[src/rtl/fifo_packetizer.sv]
// Pops FIFO words and frames them as AXI4-Stream: one sequence header, then payload.
// Define FIFO_PACKETIZER_STATS_EN to add the frames_sent / stall_cycles counters.
module fifo_packetizer #(
  parameter int DATA_WIDTH    = 64,
  parameter int PAYLOAD_WORDS = 1024,
  parameter int SEQ_WIDTH     = 48
) (
  input  logic                  clk,
  input  logic                  rst,
  input  logic                  fifo_empty,
  output logic                  fifo_re,
  input  logic [DATA_WIDTH-1:0] fifo_dout,
  output logic [DATA_WIDTH-1:0] m_axis_tdata,
  output logic                  m_axis_tvalid,
  input  logic                  m_axis_tready,
`ifdef FIFO_PACKETIZER_STATS_EN
  output logic                  m_axis_tlast,
  output logic [31:0]           frames_sent,
  output logic [31:0]           stall_cycles
`else
  output logic                  m_axis_tlast
`endif
);

  localparam int CW = $clog2(PAYLOAD_WORDS + 1);

  typedef enum logic [1:0] {
    IDLE,
    HEADER,
    PAYLOAD
  } state_t;

  state_t                state;
  logic [SEQ_WIDTH-1:0]  seq;
  logic [CW-1:0]         req_cnt;
  logic [CW-1:0]         out_cnt;
  logic [DATA_WIDTH-1:0] sk0;
  logic [DATA_WIDTH-1:0] sk1;
  logic [1:0]            occ;
  logic                  inflight;
  logic                  pop_out;
  logic [1:0]            occ_after;
  logic [1:0]            pending;

  assign pop_out = (state == PAYLOAD)
                && (occ != 2'd0)
                && m_axis_tready;

  // Occupancy after this cycle's handshake keeps 1 word/cycle sustainable.
  assign occ_after = occ - {1'b0, pop_out};
  assign pending   = occ_after + {1'b0, inflight};

  assign fifo_re = !fifo_empty
                && (state != IDLE)
                && (req_cnt < CW'(PAYLOAD_WORDS))
                && (pending < 2'd2);

  assign m_axis_tvalid = (state == HEADER)
                      || ((state == PAYLOAD) && (occ != 2'd0));

  assign m_axis_tlast = (state == PAYLOAD)
                     && (occ != 2'd0)
                     && (out_cnt == CW'(PAYLOAD_WORDS - 1));

  assign m_axis_tdata = (state == HEADER) ?
                        DATA_WIDTH'(seq) : sk0;

  always_ff @(posedge clk) begin
    if (!rst) begin
      state    <= IDLE;
      seq      <= '0;
      req_cnt  <= '0;
      out_cnt  <= '0;
      sk0      <= '0;
      sk1      <= '0;
      occ      <= 2'd0;
      inflight <= 1'b0;
    end else begin
      inflight <= fifo_re;
      if (fifo_re) req_cnt <= req_cnt + 1'b1;

      unique case ({inflight, pop_out})
        2'b10: begin
          if (occ == 2'd0) sk0 <= fifo_dout;
          else             sk1 <= fifo_dout;
          occ <= occ + 2'd1;
        end
        2'b01: begin
          sk0 <= sk1;
          occ <= occ - 2'd1;
        end
        2'b11: begin
          if (occ == 2'd1) begin
            sk0 <= fifo_dout;
          end else begin
            sk0 <= sk1;
            sk1 <= fifo_dout;
          end
        end
        default: ;
      endcase

      unique case (state)
        IDLE: begin
          if (!fifo_empty) state <= HEADER;
        end
        HEADER: begin
          if (m_axis_tready) state <= PAYLOAD;
        end
        PAYLOAD: begin
          if (pop_out) begin
            if (m_axis_tlast) begin
              seq     <= seq + 1'b1;
              out_cnt <= '0;
              req_cnt <= '0;
              state   <= IDLE;
            end else begin
              out_cnt <= out_cnt + 1'b1;
            end
          end
        end
        default: state <= IDLE;
      endcase
    end
  end

`ifdef FIFO_PACKETIZER_STATS_EN
  always_ff @(posedge clk) begin
    if (!rst) begin
      frames_sent  <= '0;
      stall_cycles <= '0;
    end else begin
      if (pop_out && m_axis_tlast)
        frames_sent <= frames_sent + 32'd1;
      if ((state == PAYLOAD) && (occ == 2'd0)
          && (stall_cycles != '1))
        stall_cycles <= stall_cycles + 32'd1;
    end
  end
`endif

endmodule

[config.mk]
export PLATFORM = asap7
export DESIGN_NAME = fifo_packetizer
export DESIGN_NICKNAME = d
export VERILOG_FILES = /design/src/rtl/fifo_packetizer.sv
export SDC_FILE = /design/constraint.sdc
export NUM_CORES = 1
export LEC_CHECK = 0
export ABC_AREA = 1
export BUFFER_PORTS_ARGS = -buffer_cell BUFx2_ASAP7_75t_R
export CELL_PAD_IN_SITES_DETAIL_PLACEMENT = 0
export CELL_PAD_IN_SITES_GLOBAL_PLACEMENT = 1
export CORE_ASPECT_RATIO = 0.8
export CORE_MARGIN = 1
export CORE_UTILIZATION = 51
export CORNER = BC
export CTS_CLUSTER_SIZE = 28
export DETAILED_ROUTE_END_ITERATION = 10
export PLACE_DENSITY = 0.93
export SLEW_MARGIN = 10
export SYNTH_ARGS = -nofsm -noshare
export SYNTH_HDL_FRONTEND = slang
export SYNTH_SLANG_ARGS = --single-unit
[constraint.sdc]
# times in ps, capacitances in fF
create_clock -name clk -period 325 [get_ports clk]
set_clock_uncertainty 5 [all_clocks]
set_input_delay 32.5 -clock clk [delete_from_list [all_inputs] [get_ports clk]]
set_output_delay 32.5 -clock clk [all_outputs]
set_load 0.5 [all_outputs]
=== Yosys cells after proc, flatten, opt, wreduce, memory -nomap -nowiden ===
Cells that the tools add are included.

* Add/sub/neg operators: 7
* Div/mod/pow operators: 0
* $mul: 0
* Magnitude comparators: 2
* Reduce and logical (&&, ||, !) cells: 20
* Equal/unequal tests: 14
* Multiplexer cells: 18
* Shift operators: 0
* Bitwise logic cells: 0

{| class="wikitable"
|+ Operators by type and width
! operator !! number
|-
| 64-bit two-way mux || 5
|-
| 64-bit case mux with 3 select lines || 1
|-
| 64-bit case mux with 2 select lines || 1
|-
| 11-bit two-way mux || 5
|-
| 48-bit by 1-bit adder with 48-bit output (second input constant) || 1
|-
| 11-bit by 1-bit adder with 11-bit output (second input constant) || 2
|-
| 2-bit inequality test (second input constant) || 7
|-
| 11-bit by 10-bit equality test with 1-bit output (second input constant) || 1
|-
| 11-bit < comparator (second input constant) || 1
|-
| 2-bit two-way mux || 4
|-
| 2-bit nonzero test || 4
|-
| 2-bit by 1-bit equality test with 1-bit output (second input constant) || 3
|-
| 2-bit equality test (second input constant) || 3
|-
| 1-bit logical AND || 6
|-
| 2-bit case mux with 3 select lines || 1
|-
| 3-bit AND reduction || 2
|-
| 2-bit zero test || 2
|-
| 2-bit case mux with 2 select lines || 1
|-
| 2-bit AND reduction || 2
|-
| 4-bit AND reduction || 1
|-
| 3-bit nonzero test || 1
|-
| 2-bit by 1-bit adder with 2-bit output || 1
|-
| 2-bit by 1-bit adder with 2-bit output (second input constant) || 1
|-
| 2-bit < comparator (second input constant) || 1
|-
| other kinds (4) || 4
|}

* Latch bits: 0
* Register bits after elaboration: 203
* Input port bits: 68
* Logic and storage cells: 69
* RAM bits: 0
* Memories kept: 0
* ROM bits: 0
* Output and inout port bits: 67

=== Longest topological paths before layout ===
Gate-level depths: netlist of run 1.

* Depth after elaboration: 11
* Depth in mapped cells: 12
* Depth with buffers taken out: 12

=== Worst setup path before layout of run 1 ===
OpenSTA, ideal clock, no wires.

* Kind: register to register
* From: reg occ[1]
* To: reg sk1[37]
* Required time: 305.0 ps
* Period minus slack after synthesis: 228.5 ps
* Path buffers: 2
* Slack: 96.5 ps
* Setup time: 15.0 ps
* Arrival: 208.6 ps
* Stages on the path, launching flop included: 11
* Cells stage by stage: DFFHQNx1 > NAND2x2 > NAND3x2 > NAND3x2 > INVx3 > AO21x2 > BUFx12f > BUFx12f > NOR2x1 > AO21x1 > AND2x4

* Cells in the longest elaborated chain, start to end: 6
* Elaborated cells between the ends (all ways): 12
* Classes of those cells: 5 x eq/ne; 1 x mux; 6 x reduce/logical

{| class="wikitable"
|+ Ends and longest elaborated chain
! element !! RTL line !! text
|-
| from (decl) || 39 || <nowiki>logic [1:0] occ;</nowiki>
|-
| from (signal assigned) || 86 || <nowiki>occ <= occ + 2'd1;</nowiki>
|-
| from (signal assigned) || 90 || <nowiki>occ <= occ - 2'd1;</nowiki>
|-
| 2-bit nonzero test || 46 || <nowiki>&& (occ != 2'd0)</nowiki>
|-
| 1-bit logical AND || 46 ||
|-
| 1-bit logical AND || 47 || <nowiki>&& m_axis_tready;</nowiki>
|-
| 2-bit equality test || 82 || <nowiki>unique case ({inflight, pop_out})</nowiki>
|-
| 2-bit inequality test (no line) or 2-bit nonzero test (tied branches) || n/a ||
|-
| 3-bit AND reduction (no line) || n/a ||
|-
| to (signal assigned) || 85 || <nowiki>else sk1 <= fifo_dout;</nowiki>
|-
| to (signal assigned) || 97 || <nowiki>sk1 <= fifo_dout;</nowiki>
|-
| to (decl) || 38 || <nowiki>logic [DATA_WIDTH-1:0] sk1;</nowiki>
|}

Parallel ways exist; a longest one is shown, timed or not.
A chain may end at the register's enable or synchronous reset.

=== Final worst setup path of run 1 ===
* From: reg state[0]
* To: out m_axis_tdata[35]

* Cells in the longest elaborated chain, start to end: 2

{| class="wikitable"
|+ Ends and longest elaborated chain
! element !! RTL line !! text
|-
| from (decl) || 33 || <nowiki>state_t state;</nowiki>
|-
| from (signal assigned) || 70 || <nowiki>state <= IDLE;</nowiki>
|-
| from (signal assigned) || 105 || <nowiki>if (!fifo_empty) state <= HEADER;</nowiki>
|-
| from (signal assigned) || 108 || <nowiki>if (m_axis_tready) state <= PAYLOAD;</nowiki>
|-
| 2-bit by 1-bit equality test with 1-bit output || 65 || <nowiki>assign m_axis_tdata = (state == HEADER) ?</nowiki>
|-
| 64-bit two-way mux || 65 ||
|-
| to (decl) || 13 || <nowiki>output logic [DATA_WIDTH-1:0] m_axis_tdata,</nowiki>
|}

No other way between the ends.

==> metrics.txt, run 1 <==
outcome finished clean; post-synthesis register bit count 203; Synth cell types 32; Clock power frac 36.4%; Max VDD drop 0.00413 V; most frequent cells in the layout 315 x BUFx2, 283 x NOR2x1, 260 x AO21x1; Max-cap violations 0; HPWL Detailed 2350 µm; final cell count without fillers 1765; worst min-delay path class in -> reg; CTS tree done; GR Layer Usage M3 19.0%; placed cells 1546; CTS Sinks 203; combinational power share 13.6%; vias in the first global route 11500; Setup TNS 0 ps; M2 usage 25.6%; crit path capture type output port; switching part of the total 24.6%; I/O Buffers 134; Reg clk slew, reported paths 12 ps; Overall Power 1.98 mW; level count of the clock H-tree 1; Sequential Power Share 50.0%; worst slew pin tran 183 ps; Area Overhead vs Synth 15.8%; Seq/Total Area, Yosys 35.2%; Fin. Hold Viols 0; M4 usage 2.73%; Clock Tree Buf Depth 3; detailed-router iteration count before antenna repair 3; crit path DAT 275 ps; Mapped Cells 1361; Post-Syn Area 168 µm²; CORE AREA 323 µm²; cell leakage power 122 nW; syn_nets 1429; Routed WL 3440 µm; Final Setup Violations 0; post-route ant nets 0; GRT busiest layer M2; P_sw 0.488 mW; worst skew pair latency 74 ps; dpl ws 58.8 ps; Die ar. 407 µm²; Residual DRC 0; FMAX 3200 MHz; Initial Util 52.2%; vias per cell 6.95; Synth Warn # 1; largest net degree at the start of global routing 106; # diodes 0; root buffer cell BUFx4; die width 22.3 µm; Post-Route Utilization 60.5%; Die Y-Extent 18.3 µm; share of layout cells above drive strength 1 32.1%; most common cell after layout, fill and taps aside BUFx2; routed vias 12300; Final Max Tran Viols 0; Synth Area per Inst 0.124 µm²; drt first-iter violations 221; post-route worst setup slack 12.8 ps; Req. time, crit path 288 ps; first-pass GRT wire length 5560 µm; gpl congestion 0.602; Internal Power 1.50 mW; PwrDens 10200 nW/µm²; crit-path max FO 55; RSZ-0062 raised after global routing no; CTS Buf Count 24; Min Clock Period, post-route 312 ps; total congestion overflow 0; period utilisation layout 96.1%; Routed WL per cell 1.95 µm; Slew Limit Headroom 42.7%; WS Path Type reg -> out; number of nets in the layout 1705; # IOs 135; critical path startpoint category register; gr usage total 10.1%; # rows 59
[timing repair]
action | 4_1_cts | 5_1_grt
hold buffers | 161 | 13
hold endpoints to repair | 139 | 14
endpoints found under the setup margin | 1 | 1
pin swaps | 0 | 1
setup buffers | 2 | 7
gates resized for setup | 2 | 1
[synth_stat cells]
library cell	instances	share of area [%]
AO22x1	1	0.078
AND2x2	71	3.7
INVx3	1	0.043
BUFx12f	7	1.1
BUFx2	64	2.8
AND3x1	42	2.2
NOR2x1	284	15
NOR3x1	8	0.76
NOR2x2	8	0.69
INVx1	86	2.2
INVx4	1	0.052
AND4x1	5	0.30
BUFx4f	1	0.069
OR4x1	12	0.73
NAND3x1	29	2.8
XOR2x2	8	0.76
AO21x2	1	0.061
BUFx6f	3	0.26
AO21x1	260	14
AND5x1	1	0.069
OR2x2	3	0.16
DFFHQNx1	203	35
NAND3x2	4	0.69
NAND2x1	52	2.7
OA21x2	13	0.79
INVx2	4	0.14
OAI21x1	37	2.6
AOI21x1	101	7.0
BUFx3	11	0.57
NAND2x2	5	0.43
OR3x1	3	0.16
AND2x4	32	2.8
[state kept, by name (all words and copies together), names as in the netlist]
register  cells
sk0          64
sk1          64
seq          48
out_cnt      11
req_cnt      11
occ           2
state         2
inflight      1
[power by group through the flow]
stage	sequential [mW]	combinational [mW]	clock (mW)
floorplan	1.02	0.167	0
global placement	1.02	0.221	0
detailed placement	1.02	0.222	0
CTS	0.992	0.266	0.729
global route	0.992	0.284	0.759
finish	0.992	0.271	0.722
[metal layers]
metal,routed length (µm),up-vias,part of all wire [%]
M7,0,-,0
M6,0,0,0
M5,114,0,3.3
M4,351,133,10
M3,1560,618,45
M2,1420,6510,41
M1,-,4998,-
[critical path, stage by stage, from the launching register on]
cell,delay [ps]
DFFHQNx1,42
INVx2,14
AND2x4,22
BUFx6f,40
NOR2x1,15
AO21x1,18
BUFx2,14
[final timing paths]
path	cells past startpoint	end	startpoint	slack (ps)
worst max register to register	9	sk0[32]	occ[1]	46
worst max-delay path	6	m_axis_tdata[35]	state[0]	13
worst min register to register	1	req_cnt[10]	req_cnt[10]	32
worst min-delay path	6	sk0[18]	fifo_dout[18]	4
[kinds of logic (layout without fill, tap and decap cells)]
family                 count (synthesis)  in the layout  share of synthesized area [%]
buffers and inverters                178            464                           7.23
AND/OR/NAND/NOR                      559            559                           32.9
XOR/XNOR                               8              8                          0.762
flip-flops                           203            203                           35.2
AO/OA/AOI/OAI                        413            413                           24.0
[per-stage QoR]
step,area (µm²),hold slack [ps]
floorplan,168,30.0
global placement,176,31.4
detailed placement,176,31.1
CTS,193,0.0506
global route,195,0.0847
finish,195,4.43
[final cells by class]
type / count / area (µm²)
multi-input cells: 980 / 97.1
clock buffers: 35 / 5.03
well taps: 118 / 3.44
clock inverters: 1 / 0.350
inverters: 92 / 4.18
flip-flops and latches: 203 / 59.2
repair buffers: 336 / 25.7
fillers: 1649 / 128
Note: power is estimated with default switching activity, not from simulation.
==> run 2: changes to the inputs <==
--- a/config.mk
+++ b/config.mk
@@ -13,9 +13,11 @@
 export CORE_MARGIN = 1
 export CORE_UTILIZATION = 51
 export CORNER = BC
+export CTS_BUF_LIST = BUFx16f_ASAP7_75t_R
 export CTS_CLUSTER_SIZE = 28
 export DETAILED_ROUTE_END_ITERATION = 10
 export PLACE_DENSITY = 0.93
+export REMOVE_ABC_BUFFERS = 1
 export SLEW_MARGIN = 10
 export SYNTH_ARGS = -nofsm -noshare
 export SYNTH_HDL_FRONTEND = slang
==> metrics.txt, run 2 (synthesis gave the netlist of run 1 again) <==
outcome finished clean (unchanged); worst min-delay path class in -> reg (unchanged); # rows 59 (unchanged); # diodes 0 (unchanged); period utilisation layout 97.7% (was 96.1%); WS Path Type reg -> out (unchanged); RSZ-0062 raised after global routing no (unchanged); Die ar. 407 µm² (unchanged); gpl congestion 0.556 (was 0.602); HPWL Detailed 2300 µm (was 2350 µm); Placement Cell Area 177 µm² (was 176 µm²); first-pass GRT wire length 5280 µm (was 5560 µm); CORE AREA 323 µm² (unchanged); crit path capture type output port (unchanged); Routed WL 3240 µm (was 3440 µm); # IOs 135 (unchanged); largest net degree at the start of global routing 67 (was 106); drt first-iter violations 207 (was 221); Min Clock Period, post-route 317 ps (was 312 ps); M4 Routed Length 291 µm (was 351 µm); CTS tree done (unchanged); CTS Sinks 203 (unchanged); most frequent cells in the layout 283 x NOR2x1, 260 x AO21x1, 202 x DFFHQNx1 (was 315 x BUFx2, 283 x NOR2x1, 260 x AO21x1); Final Max Tran Viols 0 (unchanged); cell area after layout 186 µm² (was 195 µm²); Overall Power 1.97 mW (was 1.98 mW); number of nets in the layout 1585 (was 1705); Area Overhead vs Synth 10.7% (was 15.8%); total congestion overflow 0 (unchanged); wl on M2 1410 µm (was 1420 µm); crit-path max FO 51 (was 55); critical path startpoint category register (unchanged); Routed WL per cell 1.97 µm (was 1.95 µm); Max-cap violations 0 (unchanged); Max VDD drop 0.00587 V (was 0.00413 V); FMAX 3150 MHz (was 3200 MHz); vias per cell 7.20 (was 6.95); Setup TNS 0 ps (unchanged); routed wl M3 1450 µm (was 1560 µm); Final Setup Violations 0 (unchanged); gr usage total 9.50% (was 10.1%); root buffer cell BUFx16f (was BUFx4); Setup Buffers After CTS 0 (was 2); Die Y-Extent 18.3 µm (unchanged); worst hold slack 1.06 ps (was 4.43 ps); post-route ant nets 0 (unchanged); CTS Buf Count 12 (was 24); routed vias 11800 (was 12300); PwrDens 10600 nW/µm² (was 10200 nW/µm²); Slew Limit Headroom 45.2% (was 42.7%); final cell count without fillers 1641 (was 1765); Initial Util 52.2% (unchanged); crit path DAT 280 ps (was 275 ps); worst skew pair latency 54 ps (was 74 ps); Regs by FF count sk0 x64, sk1 x64, seq x48 (unchanged); most common cell after layout, fill and taps aside NOR2x1 (was BUFx2); cell leakage power 117 nW (was 122 nW); worst slew pin tran 175 ps (was 183 ps); Residual DRC 0 (unchanged); detailed-router iteration count before antenna repair 3 (unchanged); Req. time, crit path 288 ps (about the same); level count of the clock H-tree 1 (unchanged); die width 22.3 µm (unchanged); top layer in use M5 (unchanged); Reg clk slew, reported paths 18 ps (was 12 ps); share of layout cells above drive strength 1 26.3% (was 32.1%); I/O Buffers 134 (unchanged); placed cells 1558 (was 1546); Fin. Hold Viols 0 (unchanged); Clock Tree Buf Depth 3 (unchanged); vias in the first global route 10900 (was 11500)
## run 2: routing by layer
metal  vias to the layer above  GRT usage, %
M1                        4755             -
M2                        6404          24.9
M3                         551          17.8
M4                          97          2.05
M5                           0          1.76
M6                           0             0
M7                           -             0
## run 2: power by group
part | switching [mW] | internal [mW] | leakage, nW
clock | 0.344 | 0.400 | 4.73
combinational | 0.125 | 0.113 | 78.8
sequential | 0.0158 | 0.972 | 33.5
## run 2: repair_timing
| action | 4_1_cts | 5_1_grt |
|---|---|---|
| hold buffers | 62 | 1 |
| resized for setup | 0 | 1 |
| endpoints found under the hold margin | 69 | 1 |
| setup endpoints to repair | 0 | 1 |
## run 2: critical path, cell delays in order (launching register included)
cell	delay [ps]
DFFHQNx1	53
AND2x4	33
BUFx6f	40
NOR2x1	12
AO21x1	18
BUFx2	14
## run 2: path summary, 6_finish.rpt
check,from,end,slack [ps],cells past startpoint
hold / removal,fifo_dout[36],sk0[36],1,4
setup reg to reg,occ[0],sk1[22],46,9
hold reg to reg,req_cnt[1],req_cnt[1],32,1
setup / recovery,state[1],m_axis_tdata[32],8,5
## run 2: cell type report
class | instances | area (µm²)
Fill cell | 1729 | 136
Multi-Input combinational cell | 980 | 97.1
Sequential cell | 203 | 59.2
Timing Repair Buffer | 228 | 17.7
Clock buffer | 14 | 4.49
Inverter | 92 | 4.18
Tap cell | 118 | 3.44
Clock inverter | 6 | 0.321
## run 2: metrics by stage
stage	util (%)	setup WS [ps]
2_1_floorplan	-	-154
3_3_place_gp	54.9	43.8
3_5_place_dp	54.9	40.6
4_1_cts	57.8	7.43
5_1_grt	57.8	0.451
6_report	57.8	7.54
==> run 3: changes to the inputs <==
--- a/config.mk
+++ b/config.mk
@@ -16,9 +16,9 @@
 export CTS_BUF_LIST = BUFx16f_ASAP7_75t_R
 export CTS_CLUSTER_SIZE = 28
 export DETAILED_ROUTE_END_ITERATION = 10
-export PLACE_DENSITY = 0.93
+export PLACE_DENSITY_LB_ADDON = 0.15
 export REMOVE_ABC_BUFFERS = 1
-export SLEW_MARGIN = 10
+export SLEW_MARGIN = 20
 export SYNTH_ARGS = -nofsm -noshare
 export SYNTH_HDL_FRONTEND = slang
 export SYNTH_SLANG_ARGS = --single-unit
==> metrics.txt, run 3 (synthesis gave the netlist of run 1 again) <==
PwrDens 10600 nW/µm² (about the same); vias in the first global route 10800 (was 10900); Regs by FF count sk0 x64, sk1 x64, seq x48 (unchanged); worst slew pin tran 153 ps (was 175 ps); Final Max Tran Viols 0 (unchanged); Overall Power 1.97 mW (about the same); crit path capture type output port (unchanged); Area Overhead vs Synth 10.8% (was 10.7%); M4 Routed Length 254 µm (was 291 µm); hold worst-path end sk0[30] (was sk0[36]); period utilisation layout 94.6% (was 97.7%); worst hold slack 1.78 ps (was 1.06 ps); Max VDD drop 0.00537 V (was 0.00587 V); switching part of the total 24.5% (was 24.6%); CTS Buf Count 12 (unchanged); worst skew pair latency 54 ps (about the same); Req. time, crit path 288 ps (about the same); Fin. Hold Viols 0 (unchanged); total congestion overflow 0 (unchanged); # IOs 135 (unchanged); level count of the clock H-tree 1 (unchanged); Residual DRC 0 (unchanged); dpl ws 45.4 ps (was 40.6 ps); RSZ-0062 raised after global routing no (unchanged); Final Setup Violations 0 (unchanged); gr usage total 9.59% (was 9.50%); Clock Tree Buf Depth 3 (unchanged); root buffer cell BUFx16f (unchanged); worst min-delay path class in -> reg (unchanged); wl on M2 1470 µm (was 1410 µm); Min Clock Period, post-route 307 ps (was 317 ps); most common cell after layout, fill and taps aside NOR2x1 (unchanged); Setup TNS 0 ps (unchanged); placed cells 1557 (was 1558); first-pass GRT wire length 5290 µm (was 5280 µm); Die Y-Extent 18.3 µm (unchanged); HPWL Detailed 2250 µm (was 2300 µm); Die ar. 407 µm² (unchanged); Post-Route Utilization 57.8% (about the same); Reg clk slew, reported paths 17 ps (was 18 ps); Routed WL 3250 µm (was 3240 µm); most frequent cells in the layout 283 x NOR2x1, 260 x AO21x1, 202 x DFFHQNx1 (unchanged); Slew Limit Headroom 52.3% (was 45.2%); cell leakage power 117 nW (about the same); CTS tree done (unchanged); # rows 59 (unchanged); FF-to-FF End sk1[25] (was sk1[22]); vias per cell 7.06 (was 7.20); share of layout cells above drive strength 1 26.3% (about the same); combinational power share 12.2% (was 12.1%); CTS Sinks 203 (unchanged); FMAX 3250 MHz (was 3150 MHz); flop2flop setup slack 44 ps (was 46 ps); crit-path max FO 8 (was 51); detailed-router iteration count before antenna repair 4 (was 3); Placement Cell Area 177 µm² (about the same); Routed WL per cell 1.98 µm (was 1.97 µm); crit path DAT 270 ps (was 280 ps); post-route ant nets 0 (unchanged); Sequential Power Share 50.2% (about the same); Setup Buffers After CTS 0 (unchanged); P_sw 0.483 mW (was 0.485 mW); Internal Power 1.49 mW (was 1.48 mW); gpl congestion 0.547 (was 0.556); critical path startpoint category register (unchanged); post-route worst setup slack 17.6 ps (was 7.54 ps); cell area after layout 187 µm² (was 186 µm²); I/O Buffers 134 (unchanged); Worst R2R Path Depth 9 (unchanged); drt first-iter violations 218 (was 207); final cell count without fillers 1638 (was 1641); outcome finished clean (unchanged); WS Path Type reg -> out (unchanged); routed vias 11600 (was 11800); # diodes 0 (unchanged); Clock power frac 37.6% (was 37.8%); hold depth 4 (unchanged); routed wl M3 1430 µm (was 1450 µm); CORE AREA 323 µm² (unchanged); Crit Reg-Reg Startpoint occ[1] (was occ[0]); largest net degree at the start of global routing 65 (was 67); number of nets in the layout 1584 (was 1585); Hold Startpoint fifo_dout[30] (was fifo_dout[36]); Max-cap violations 0 (unchanged); die width 22.3 µm (unchanged); Initial Util 52.2% (unchanged)
run 3: cell count changes in the layout (fill, tap and decap cells not counted), sizes merged:
cell / delta
INV: -2
BUF: -1
run 3: what timing repair did:
| item | CTS | global route |
|---|---|---|
| endpoints found under the setup margin | 0 | 1 |
| hold buffers | 63 | 0 |
| gates resized for setup | 0 | 1 |
| hold endpoints to repair | 71 | 0 |
run 3: area by class of cell:
type / count / area [µm²]
clock buffer: 14 / 4.49
multi-input combinational: 980 / 97.1
tap: 118 / 3.44
timing repair buffer: 227 / 17.9
clock inverter: 4 / 0.233
fill: 1806 / 136
sequential: 203 / 59.2
inverter: 92 / 4.18
run 3: worst max-delay path by stage:
| stage | cells past startpoint | startpoint | slack (ps) | endpoint |
|---|---|---|---|---|
| floorplan | 6 | occ[0] | -154 | sk0[0] |
| global placement | 9 | occ[0] | 49 | sk1[24] |
| detailed placement | 9 | occ[0] | 45 | sk1[23] |
| CTS | 10 | occ[0] | 7 | fifo_re |
| global route | 10 | occ[1] | 4 | fifo_re |
| finish | 10 | occ[1] | 18 | fifo_re |
run 3: routing by layer:
layer / vias up / part of all wire [%] / GRT usage (%)
M4: 103 / 7.8 / 2.42
M7: - / 0 / 0
M5: 0 / 2.8 / 1.84
M2: 6243 / 45 / 24.8
M6: 0 / 0 / 0
M3: 469 / 44 / 17.9
M1: 4750 / - / -
run 3: worst max-delay path, stage by stage (launching register included):
cell and delay (ps):
DFFHQNx1 56, NAND2x2 16, NAND2x2 16, NOR2x2 22, NAND3x2 18, INVx2 7, OAI21x1 18, NAND2x2 17
NAND2x2 18, INVx4 8, BUFx2 14
run 3: power groups by stage:
stage / clock, mW / combinational (mW) / sequential [mW]
2_1_floorplan: 0 / 0.148 / 1.02
3_3_place_gp: 0 / 0.224 / 1.02
3_5_place_dp: 0 / 0.224 / 1.02
4_1_cts: 0.748 / 0.242 / 0.991
5_1_grt: 0.774 / 0.252 / 0.989
6_report: 0.741 / 0.240 / 0.989
